==> src/rtl/systolic_sequencer.sv <==
// systolic_sequencer: sequences one pass of the systolic MAC array.
// Weight load (optional) -> one-cycle accumulator clear -> diagonally skewed
// per-row r_en schedule for N vectors -> pipeline flush -> done pulse.

// One row of the skewed schedule: row ROW streams while t is in [ROW, ROW+N-1].
module systolic_sequencer_row #(
  parameter int CW  = 17,
  parameter int ROW = 0
) (
  input  logic [CW-1:0] t_i,
  input  logic [CW-1:0] n_i,
  output logic          en_o
);
  assign en_o = (t_i >= CW'(ROW)) && (t_i < n_i + CW'(ROW));
endmodule

module systolic_sequencer #(
  parameter int array_size   = 9,
  parameter int vec_w        = 16,
  parameter int flush_cycles = 2 * array_size
) (
  input  logic                  s_clk,
  input  logic                  s_reset,
  input  logic                  start,
  input  logic                  load_weights,
  input  logic [vec_w-1:0]      num_vectors,
  input  logic                  abort,
  input  logic                  w_done,
  output logic                  weight_write_enable,
  output logic                  clear,
  output logic [array_size-1:0] r_en,
  output logic                  busy,
  output logic                  done
);

  // One counter serves LOAD_W residency, RUN time t and FLUSH length; one
  // extra bit over vec_w keeps N+array_size-2 from wrapping at N=2^vec_w-1.
  localparam int FW = $clog2(flush_cycles + 1);
  localparam int CW = (vec_w + 1 > FW) ? vec_w + 1 : FW;

  typedef enum logic [2:0] {IDLE, LOAD_W, CLEAR, RUN, FLUSH, DONE} state_t;

  state_t                state_q;
  logic [vec_w-1:0]      n_q;
  logic [CW-1:0]         cnt_q;
  logic [CW-1:0]         t_d;
  logic [CW-1:0]         n_ext;
  logic [1:0]            wsync_q;
  logic [array_size-1:0] r_en_d;
  logic                  run_last;
  logic                  flush_last;

  // Schedule time of the cycle being set up: 0 on RUN entry, t+1 inside RUN.
  always_comb begin
    t_d = '0;
    if (state_q == RUN) t_d = cnt_q + CW'(1);
  end

  assign n_ext      = CW'(n_q);
  assign run_last   = (cnt_q + CW'(1)) == (n_ext + CW'(array_size - 1));
  assign flush_last = cnt_q == CW'(flush_cycles - 1);

  genvar gi;
  for (gi = 0; gi < array_size; gi++) begin : g_row
    systolic_sequencer_row #(.CW(CW), .ROW(gi)) u_row (
      .t_i  (t_d),
      .n_i  (n_ext),
      .en_o (r_en_d[gi])
    );
  end

  // Two-flop synchroniser for the loader's completion level.
  always_ff @(posedge s_clk) begin
    if (s_reset) wsync_q <= '0;
    else         wsync_q <= {wsync_q[0], w_done};
  end

  // Pass FSM; every output is registered alongside the state it belongs to.
  always_ff @(posedge s_clk) begin
    if (s_reset) begin
      state_q             <= IDLE;
      n_q                 <= '0;
      cnt_q               <= '0;
      weight_write_enable <= 1'b0;
      clear               <= 1'b1;
      r_en                <= '0;
      busy                <= 1'b0;
      done                <= 1'b0;
    end else if (abort && state_q != IDLE) begin
      state_q             <= IDLE;
      cnt_q               <= '0;
      weight_write_enable <= 1'b0;
      clear               <= 1'b1;
      r_en                <= '0;
      busy                <= 1'b0;
      done                <= 1'b0;
    end else begin
      case (state_q)
        IDLE: begin
          if (start) begin
            n_q   <= num_vectors;
            cnt_q <= '0;
            busy  <= 1'b1;
            if (num_vectors == '0) begin
              state_q <= DONE;
              done    <= 1'b1;
            end else if (load_weights) begin
              state_q             <= LOAD_W;
              weight_write_enable <= 1'b1;
            end else begin
              state_q <= CLEAR;
              clear   <= 1'b0;
            end
          end
        end
        LOAD_W: begin
          // cnt_q != 0 enforces two cycles even if w_done was already high.
          if (wsync_q[1] && cnt_q != '0) begin
            state_q             <= CLEAR;
            weight_write_enable <= 1'b0;
            clear               <= 1'b0;
          end else begin
            cnt_q <= CW'(1);
          end
        end
        CLEAR: begin
          state_q <= RUN;
          clear   <= 1'b1;
          cnt_q   <= '0;
          r_en    <= r_en_d;
        end
        RUN: begin
          if (run_last) begin
            state_q <= FLUSH;
            cnt_q   <= '0;
            r_en    <= '0;
          end else begin
            cnt_q <= t_d;
            r_en  <= r_en_d;
          end
        end
        FLUSH: begin
          if (flush_last) begin
            state_q <= DONE;
            done    <= 1'b1;
          end else begin
            cnt_q <= cnt_q + CW'(1);
          end
        end
        DONE: begin
          state_q <= IDLE;
          cnt_q   <= '0;
          done    <= 1'b0;
          busy    <= 1'b0;
        end
        default: state_q <= IDLE;
      endcase
    end
  end

endmodule

==> config.mk <==
export PLATFORM = ihp-sg13g2
export DESIGN_NAME = systolic_sequencer
export DESIGN_NICKNAME = d
export VERILOG_FILES = /design/src/rtl/systolic_sequencer.sv
export SDC_FILE = /design/constraint.sdc
export NUM_CORES = 1
export LEC_CHECK = 0
export BUFFER_PORTS_ARGS = -buffer_cell sg13g2_buf_2
export CAP_MARGIN = 10
export CORE_AREA = 20 20 192 195
export DETAILED_ROUTE_END_ITERATION = 16
export DIE_AREA = 0 0 212 215
export GPL_TIMING_DRIVEN = 0
export PLACE_DENSITY = 0.71
export SKIP_LAST_GASP = 1
export SYNTH_ARGS = -nofsm -noshare
export SYNTH_HDL_FRONTEND = slang
export SYNTH_SLANG_ARGS = --single-unit
export TNS_END_PERCENT = 5
==> constraint.sdc <==
create_clock -name s_clk -period 2.6 [get_ports s_clk]
set_input_delay 0.52 -clock s_clk [delete_from_list [all_inputs] [get_ports s_clk]]
set_output_delay 0.52 -clock s_clk [all_outputs]
set_load 0.05 [all_outputs]
==> ihp-sg13g2_excerpts/config.mk <==
# Excerpt of ihp-sg13g2/config.mk
# The design's config.mk overrides what is set with ?=.
export DONT_USE_CELLS += \
sg13g2_lgcp_1 \
sg13g2_sighold \
sg13g2_slgcp_1 \
sg13g2_dfrbp_2
export IO_PLACER_V ?= Metal2
export IO_PLACER_H ?= Metal3
export CORE_MARGIN ?= 17.5
export PLACE_DENSITY ?= 0.65
export MIN_ROUTING_LAYER    ?= Metal2
export MAX_ROUTING_LAYER    ?= Metal5
==> ihp-sg13g2_excerpts/tech.lef <==
# Excerpt of ihp-sg13g2/lef/sg13g2_tech.lef
LAYER Metal2
  TYPE ROUTING ;
  DIRECTION VERTICAL ;
  PITCH 0.48 ;
  WIDTH 0.20 ;
END Metal2
LAYER Metal3
  TYPE ROUTING ;
  DIRECTION HORIZONTAL ;
  PITCH 0.42 ;
  WIDTH 0.20 ;
END Metal3
LAYER Metal4
  TYPE ROUTING ;
  DIRECTION VERTICAL ;
  PITCH 0.48 ;
  WIDTH 0.20 ;
END Metal4
LAYER Metal5
  TYPE ROUTING ;
  DIRECTION HORIZONTAL ;
  PITCH 0.42 ;
  WIDTH 0.20 ;
END Metal5
# Excerpt of ihp-sg13g2/lef/sg13g2_stdcell.lef
SITE CoreSite
  CLASS CORE ;
  SIZE 0.48 BY 3.78 ;
END CoreSite
==> ihp-sg13g2_excerpts/setRC.tcl <==
# Excerpt of ihp-sg13g2/setRC.tcl
# Resistance in kohm and capacitance in pF, per um of wire. Final timing uses extracted values instead.
set_layer_rc -layer Metal2 -resistance 2.53519E-03 -capacitance 1.69121E-04
set_layer_rc -layer Metal3 -resistance 1.54329E-03 -capacitance 1.82832E-04
set_layer_rc -layer Metal4 -resistance 6.31424E-04 -capacitance 1.66454E-04
set_layer_rc -layer Metal5 -resistance 6.84051E-04 -capacitance 8.57431E-05
set_wire_rc -signal -resistance 2.07259E-03 -capacitance 1.73072E-04
set_wire_rc -clock -resistance 2.48603E-03 -capacitance 1.44812E-04
==> ihp-sg13g2_excerpts/cells.lib <==
/* An excerpt, not the whole library; the values are those that the flow read. Cells: for some kinds
   of gate, the type with the most instances after synthesis. Some cells of the worst setup path
   after layout are included. Some of that path's arcs have their delay table, with only the index
   points near the path's slews and loads. Of an arc's conditions, only those that set its delay on
   the path are kept. Everything else is left out. */
/* ihp-sg13g2/lib/sg13g2_stdcell_typ_1p20V_25C.lib */
library (sg13g2_stdcell_typ_1p20V_25C) {
  delay_model : table_lookup;
  capacitive_load_unit (1,pf);
  leakage_power_unit : "1pW";
  time_unit : "1ns";
  voltage_unit : "1V";
  input_threshold_pct_fall : 50;
  input_threshold_pct_rise : 50;
  nom_temperature : 25;
  nom_voltage : 1.2;
  output_threshold_pct_fall : 50;
  output_threshold_pct_rise : 50;
  slew_lower_threshold_pct_fall : 20;
  slew_lower_threshold_pct_rise : 20;
  slew_upper_threshold_pct_fall : 80;
  slew_upper_threshold_pct_rise : 80;
  operating_conditions (sg13g2_stdcell_typ_1p20V_25C) {
    process : 1;
    temperature : 25;
    voltage : 1.2;
  }
  lu_table_template (TIMING_DELAY_7x7ds1) {
    variable_1 : input_net_transition;
    variable_2 : total_output_net_capacitance;
  }
  cell (sg13g2_a22oi_1) {
    area : 10.8486;
    pin (Y) {
      direction : "output";
      function : "!((A1*A2)+(B1*B2))";
      timing () {
        related_pin : "A2";
        timing_sense : negative_unate;
        timing_type : combinational;
        when : "(A1 * B1)";
        cell_rise (TIMING_DELAY_7x7ds1) {
          index_1 ("0.0186, 0.0966, 0.174");
          index_2 ("0.001, 0.0234");
          values ( \
            "0.0613914, 0.19217", \
            "0.0914372, 0.225951", \
            "0.110246, 0.254308" \
          );
        }
      }
    }
    pin (A1) {
      direction : "input";
      capacitance : 0.00310361;
    }
    pin (A2) {
      direction : "input";
      capacitance : 0.00309569;
    }
    pin (B1) {
      direction : "input";
      capacitance : 0.00303787;
    }
    pin (B2) {
      direction : "input";
      capacitance : 0.00301539;
    }
  }
  cell (sg13g2_and2_1) {
    area : 9.072;
    pin (X) {
      direction : "output";
      function : "(A*B)";
      timing () {
        related_pin : "B";
        timing_sense : positive_unate;
        timing_type : combinational;
        cell_rise (TIMING_DELAY_7x7ds1) {
          index_1 ("0.0966, 0.174");
          index_2 ("0.001, 0.0234, 0.039");
          values ( \
            "0.101782, 0.171414, 0.21506", \
            "0.12286, 0.19369, 0.237393" \
          );
        }
      }
    }
    pin (A) {
      direction : "input";
      capacitance : 0.00254256;
    }
    pin (B) {
      direction : "input";
      capacitance : 0.00253612;
    }
  }
  cell (sg13g2_buf_2) {
    area : 9.072;
    pin (X) {
      direction : "output";
      function : "A";
      timing () {
        related_pin : "A";
        timing_sense : positive_unate;
        timing_type : combinational;
        cell_rise (TIMING_DELAY_7x7ds1) {
          index_1 ("0.0186, 0.0966, 0.174");
          index_2 ("0.001, 0.0468, 0.078");
          values ( \
            "0.0560683, 0.126202, 0.169967", \
            "0.0935084, 0.164723, 0.20844", \
            "0.117733, 0.190429, 0.234213" \
          );
        }
      }
    }
    pin (A) {
      direction : "input";
      capacitance : 0.00261926;
    }
  }
  cell (sg13g2_dfrbpq_2) {
    area : 50.8032;
    pin (Q) {
      direction : "output";
      function : "IQ";
      timing () {
        related_pin : "CLK";
        timing_sense : non_unate;
        timing_type : rising_edge;
        cell_fall (TIMING_DELAY_7x7ds1) {
          index_1 ("0.0186, 0.0966");
          index_2 ("0.001, 0.0468");
          values ( \
            "0.166796, 0.229169", \
            "0.204373, 0.266674" \
          );
        }
      }
    }
    pin (CLK) {
      direction : "input";
      capacitance : 0.00277906;
    }
    pin (D) {
      direction : "input";
      capacitance : 0.00142328;
    }
    pin (RESET_B) {
      direction : "input";
      capacitance : 0.00513072;
    }
    ff (IQ,IQN) {
      clear : "RESET_B'";
      clocked_on : "CLK";
      next_state : "D";
    }
  }
  cell (sg13g2_nand2_1) {
    area : 7.2576;
    cell_leakage_power : 81.2456;
    pin (Y) {
      direction : "output";
      function : "!(A*B)";
    }
    pin (A) {
      direction : "input";
      capacitance : 0.00288593;
    }
    pin (B) {
      direction : "input";
      capacitance : 0.00297812;
    }
  }
  cell (sg13g2_nor2_1) {
    area : 7.2576;
    cell_leakage_power : 82.9235;
    pin (Y) {
      direction : "output";
      function : "!(A+B)";
    }
    pin (A) {
      direction : "input";
      capacitance : 0.00304068;
    }
    pin (B) {
      direction : "input";
      capacitance : 0.00291906;
    }
  }
  cell (sg13g2_nor2b_2) {
    area : 12.7008;
    pin (Y) {
      direction : "output";
      function : "!(A+!B_N)";
      timing () {
        related_pin : "A";
        timing_sense : negative_unate;
        timing_type : combinational;
        cell_rise (TIMING_DELAY_7x7ds1) {
          index_1 ("0.0186, 0.0966");
          index_2 ("0.001, 0.0468, 0.078");
          values ( \
            "0.0307219, 0.166918, 0.257092", \
            "0.0513053, 0.202243, 0.292557" \
          );
        }
      }
    }
    pin (A) {
      direction : "input";
      capacitance : 0.00567165;
    }
    pin (B_N) {
      direction : "input";
      capacitance : 0.00268047;
    }
  }
  cell (sg13g2_o21ai_1) {
    area : 9.072;
    cell_leakage_power : 126.64;
    pin (Y) {
      direction : "output";
      function : "!((A1+A2)*B1)";
      timing () {
        related_pin : "A2";
        timing_sense : negative_unate;
        timing_type : combinational;
        cell_fall (TIMING_DELAY_7x7ds1) {
          index_1 ("0.174, 0.3294, 0.6408");
          index_2 ("0.001, 0.0234, 0.039");
          values ( \
            "0.0752713, 0.197652, 0.26575", \
            "0.0903018, 0.244209, 0.320506", \
            "0.105905, 0.314431, 0.408094" \
          );
        }
      }
    }
    pin (A1) {
      direction : "input";
      capacitance : 0.00337155;
    }
    pin (A2) {
      direction : "input";
      capacitance : 0.0033406;
    }
    pin (B1) {
      direction : "input";
      capacitance : 0.00320963;
    }
  }
}
**Cells and area after synthesis, for the excerpt's cell types**

Cells by type:

| cell type | count | total area (um2) |
|---|---|---|
| nand2_1 | 178 | 1291.9 |
| nor2_1 | 167 | 1212.0 |
| o21ai_1 | 159 | 1442.4 |
| a22oi_1 | 55 | 596.7 |
| and2_1 | 41 | 372.0 |
| buf_2 | 37 | 335.7 |
| types not in the excerpt (28) | 827 | 10677.7 |
| all cells | 1464 | 15928.4 |

**Slew, load and delay along the final worst setup path**

Loads are pin plus wire capacitance. Wire resistance can move a delay away from a plain table lookup.

- Path kind: flip-flop to flip-flop
- Clock arrival at the launching flip-flop: 0.1771 ns

Arcs:

| cell type | arc | edge in and out | input wire delay (ns) | input transition (ns) | load capacitance (pF) | arc delay (ns) |
|---|---|---|---|---|---|---|
| dfrbpq_2 | CLK->Q | rise->fall | 0.0000 | 0.0335 | 0.0334 | 0.2179 |
| nor2b_2 | A->Y | fall->rise | 0.0006 | 0.0637 | 0.0191 | 0.0996 |
| and2_1 | B->X | rise->rise | 0.0001 | 0.0986 | 0.0031 | 0.1089 |
| buf_2 | A->X | rise->rise | 0.0000 | 0.0282 | 0.0225 | 0.0934 |
| buf_2 | A->X | rise->rise | 0.0005 | 0.0557 | 0.0610 | 0.1628 |
| buf_2 | A->X | rise->rise | 0.0010 | 0.1302 | 0.0235 | 0.1390 |
| buf_2 | A->X | rise->rise | 0.0002 | 0.0603 | 0.0729 | 0.1809 |
| buf_2 | A->X | rise->rise | 0.0002 | 0.1547 | 0.0252 | 0.1496 |
| buf_4 | A->X | rise->rise | 0.0006 | 0.0642 | 0.0689 | 0.1501 |
| buf_2 | A->X | rise->rise | 0.0020 | 0.0837 | 0.0375 | 0.1430 |
| buf_4 | A->X | rise->rise | 0.0010 | 0.0862 | 0.0640 | 0.1584 |
| o21ai_1 | B1->Y | rise->fall | 0.0015 | 0.0794 | 0.0043 | 0.0631 |
| a22oi_1 | A2->Y | fall->rise | 0.0000 | 0.0494 | 0.0096 | 0.1237 |
| o21ai_1 | A1->Y | rise->fall | 0.0002 | 0.1209 | 0.0179 | 0.1593 |
| a21o_1 | A2->X | fall->fall | 0.0004 | 0.1322 | 0.0122 | 0.1746 |
| a221oi_1 | B1->Y | fall->rise | 0.0002 | 0.0543 | 0.0185 | 0.2655 |
| o21ai_1 | A2->Y | rise->fall | 0.0004 | 0.2876 | 0.0052 | 0.1139 |

- Data arrival time: 2.6899 ns
- Required time: 2.6524 ns
- Setup slack: -0.0376 ns

==> impl_metrics.csv <==
group,metric,value,unit
critical_path,crit_fanout,8,
drt,wl_metal3,25.3,mm
sta,timing.fmax,379,MHz
drt,wl_per_cell,32.1,um
power,power_switching,0.904,mW
power,seqPwrFrac,42.8,%
power,leakage,745,nW
floorplan,dieArea,0.0456,mm^2
drt,totalWireLength,54.9,mm
critical_path,critPathCaptureType,"flop",
yosys,synth-seq-cells,51,
sta,period_share,101,%
global_routing,grt_overflow,0,
global_routing,grt_pass1_vias,11243,
drt,avgViaCountPerCell,7.17,
clocking,clk_pin_slew,0.04,ns
floorplan,core_area,0.0292,mm^2
floorplan,die_w,212,um
drt,first_pass_iters,8,
drt,postRouteAntennaNets,0,
sta,drv_fanout,0,
drt,drcViolationCount,0,
clocking,clock-root-buffer,"buf_8",
yosys,yosysWarningCount,1,
layout,multi_input_area,0.0121,mm^2
sta,finalHoldViolCount,0,
sta,period_needed,2.64,ns
layout,area.sequential,0.00250,mm^2
drt,num_vias,12263,
global_routing,grt_pass1_wl,79.7,mm
run,maxCapViolCount,0,
layout,final_cells,1710,
sta,slew_violations,0,
layout,nFillCells,1685,
critical_path,required,2.65,ns
placement,gp_congestion,0.605,
clocking,clkLatencyLatePin,0.18,ns
critical_path,startpoint_type,"flop",
critical_path,r2r_setup_slack,-0.04,ns
yosys,yosys.area.top_type,"dfrbpq_1",
clocking,numCtsBuffers,9,
yosys,synthTopCellsByArea,"dfrbpq_1, o21ai_1, nand2_1, a21oi_1, nor2_1",
layout,postLayoutCoreUtil,63.4,%
placement,dp_cells,1653,
run_status,outcome,"complete, but fails checks",
layout,layout_commonest_cell,"buf_1",
layout,nNetsFinal,1729,
floorplan,ios,35,
layout,drive_above_1_share,12.6,%
power,ir_drop,3200,uV
floorplan,nWellTaps,0,
yosys,yosysSeqAreaShare,15.7,%
yosys,ys_types,34,
global_routing,grtUsageTotal,15.6,%
drt,wl_metal2,22.0,mm
clocking,htreeDepth,3,
sta,fin_worst_skew,0.00574,ns
layout,num_antenna_cells,0,
critical_path,worstSetupPathType,"flop to flop",
drt,dr_wl_metal4,6.86,mm
yosys,synth_flop_cell,"dfrbpq_1",
run_status,violations,"negative setup slack",
floorplan,die_y,215,um
clocking,cts_num_sinks,51,
placement,hpwl,43.9,mm
clocking,clk_path_buf_depth,2,
sta,max-slew-margin-rel,76.6,%
floorplan,num_rows,45,
global_routing,grt_max_degree,9,
power,power.internal,1.74,mW
yosys,synthesis.area,0.0159,mm^2
clocking,tritoncts,"built",
global_routing,grt_antenna_before_repair,0,
sta,rsz0062_at_grt,"yes",
power,p_per_area,143,mW/mm^2
placement,numPortBuffers,34,
floorplan,start_util,54.5,%
layout,area_delta_synth_final,16.3,%
yosys,avgSynthCellArea,10.9,um^2
sta,worstMarginPinSlew,0.587,ns
power,switching_share,34.2,%
layout,mostFrequentLayoutCells,"buf_1, nand2_1, nor2_1, o21ai_1, a21oi_1",
power,p_comb_share,38.9,%
critical_path,crit_arrival,2.69,ns
placement,pre_cts_ws,-0.567,ns
yosys,synth_top_area_share,15.7,%
sta,setup_slack,-0.0375,ns
sta,finalSetupViolCount,1,
power,clkPwrFrac,18.3,%
hold_path,hold_class,"flop to flop",
yosys,syn_inst,1464,
drt,drt_iter0_markers,1219,
==> power by group through the flow <==
stage / combinational (mW) / sequential [mW] / clock [mW]
5_1_grt: 1.10 / 1.14 / 0.521
3_3_place_gp: 0.882 / 1.14 / 0
2_1_floorplan: 0.619 / 1.16 / 0
6_report: 1.03 / 1.13 / 0.484
4_1_cts: 0.966 / 1.13 / 0.490
3_5_place_dp: 0.948 / 1.14 / 0
==> synth_stat cells, types with 24 or more instances <==
cell type,count
a21o_1,24
buf_1,105
nand2b_1,35
dfrbpq_1,51
nand3_1,64
inv_1,36
nor2_1,167
nand2_1,178
o21ai_1,159
buf_2,37
nor3_1,58
a221oi_1,39
a22oi_1,55
and2_1,41
or2_1,26
nand4_1,34
a21oi_1,136
xor2_1,25
xnor2_1,79
==> kinds of logic after synthesis <==
kind of cell / after synthesis / synth area share (%)
flops: 51 / 15.7
compound gates: 413 / 26.0
simple gates: 681 / 36.7
mux: 19 / 2.16
xor+xnor: 104 / 9.48
other cells: 1 / 0.0456
buf+inv: 195 / 9.90
==> per-layer routing <==
metal / vias to the layer above / global-route usage (%) / share of wire [%]
Metal1: 5568 / - / -
Metal4: 79 / 2.38 / 12
Metal5: - / 0.336 / 1.5
Metal3: 945 / 25.9 / 46
Metal2: 5671 / 34.9 / 40
==> worst paths after layout <==
check	endpoint	cells past startpoint	from
max	r_en[7]	16	state_q[2]
max reg2reg	r_en[7]	16	state_q[2]
min	wsync_q[1]	1	wsync_q[0]
min reg2reg	wsync_q[1]	1	wsync_q[0]
==> cell type report <==
type	count	area share (%)
clock buffers	9	1.15
flip-flops and latches	51	13.5
multi-input cells	1217	65.2
tie cells	51	2.00
plain buffers	154	7.65
repair buffers	187	9.33
inverters	36	1.06
clock inverters	5	0.147
==> repair_timing <==
| item | 4_1_cts | 5_1_grt |
|---|---|---|
| pin swaps | 27 | 32 |
| setup endpoints to repair | 30 | 29 |
| gates resized for setup | 61 | 73 |
| hold buffers | 0 | 0 |
| setup buffers | 20 | 28 |
==> critical path, stage by stage (launching register included) <==
cell      delay, ns
dfrbpq_2       0.22
nor2b_2        0.10
and2_1         0.11
buf_2          0.09
buf_2          0.16
buf_2          0.14
buf_2          0.18
buf_2          0.15
buf_4          0.15
buf_2          0.14
buf_4          0.16
o21ai_1        0.06
a22oi_1        0.12
o21ai_1        0.16
a21o_1         0.17
a221oi_1       0.27
o21ai_1        0.11
==> through the flow <==
step / setup TNS, ns / instance area (um^2) / hold WS (ns) / power [mW]
final: -0.0375 / 18500 / 0.262 / 2.65
after global routing: -0.711 / 18500 / 0.270 / 2.75
after CTS: -0.127 / 18000 / 0.265 / 2.59
after detailed placement: -12.19 / 17400 / 0.255 / 2.09
after global placement: -0.346 / 16600 / 0.248 / 2.03
after floorplan: 0 / 16300 / 0.246 / 1.77
==> registers in the layout, summed over array words and instances, names as in the netlist <==
signal,count
state_q,3
busy,1
n_q,16
clear,1
cnt_q,17
weight_write_enable,1
done,1
wsync_q,2
r_en,9
No activity file was read; power rests on OpenSTA's default activity.
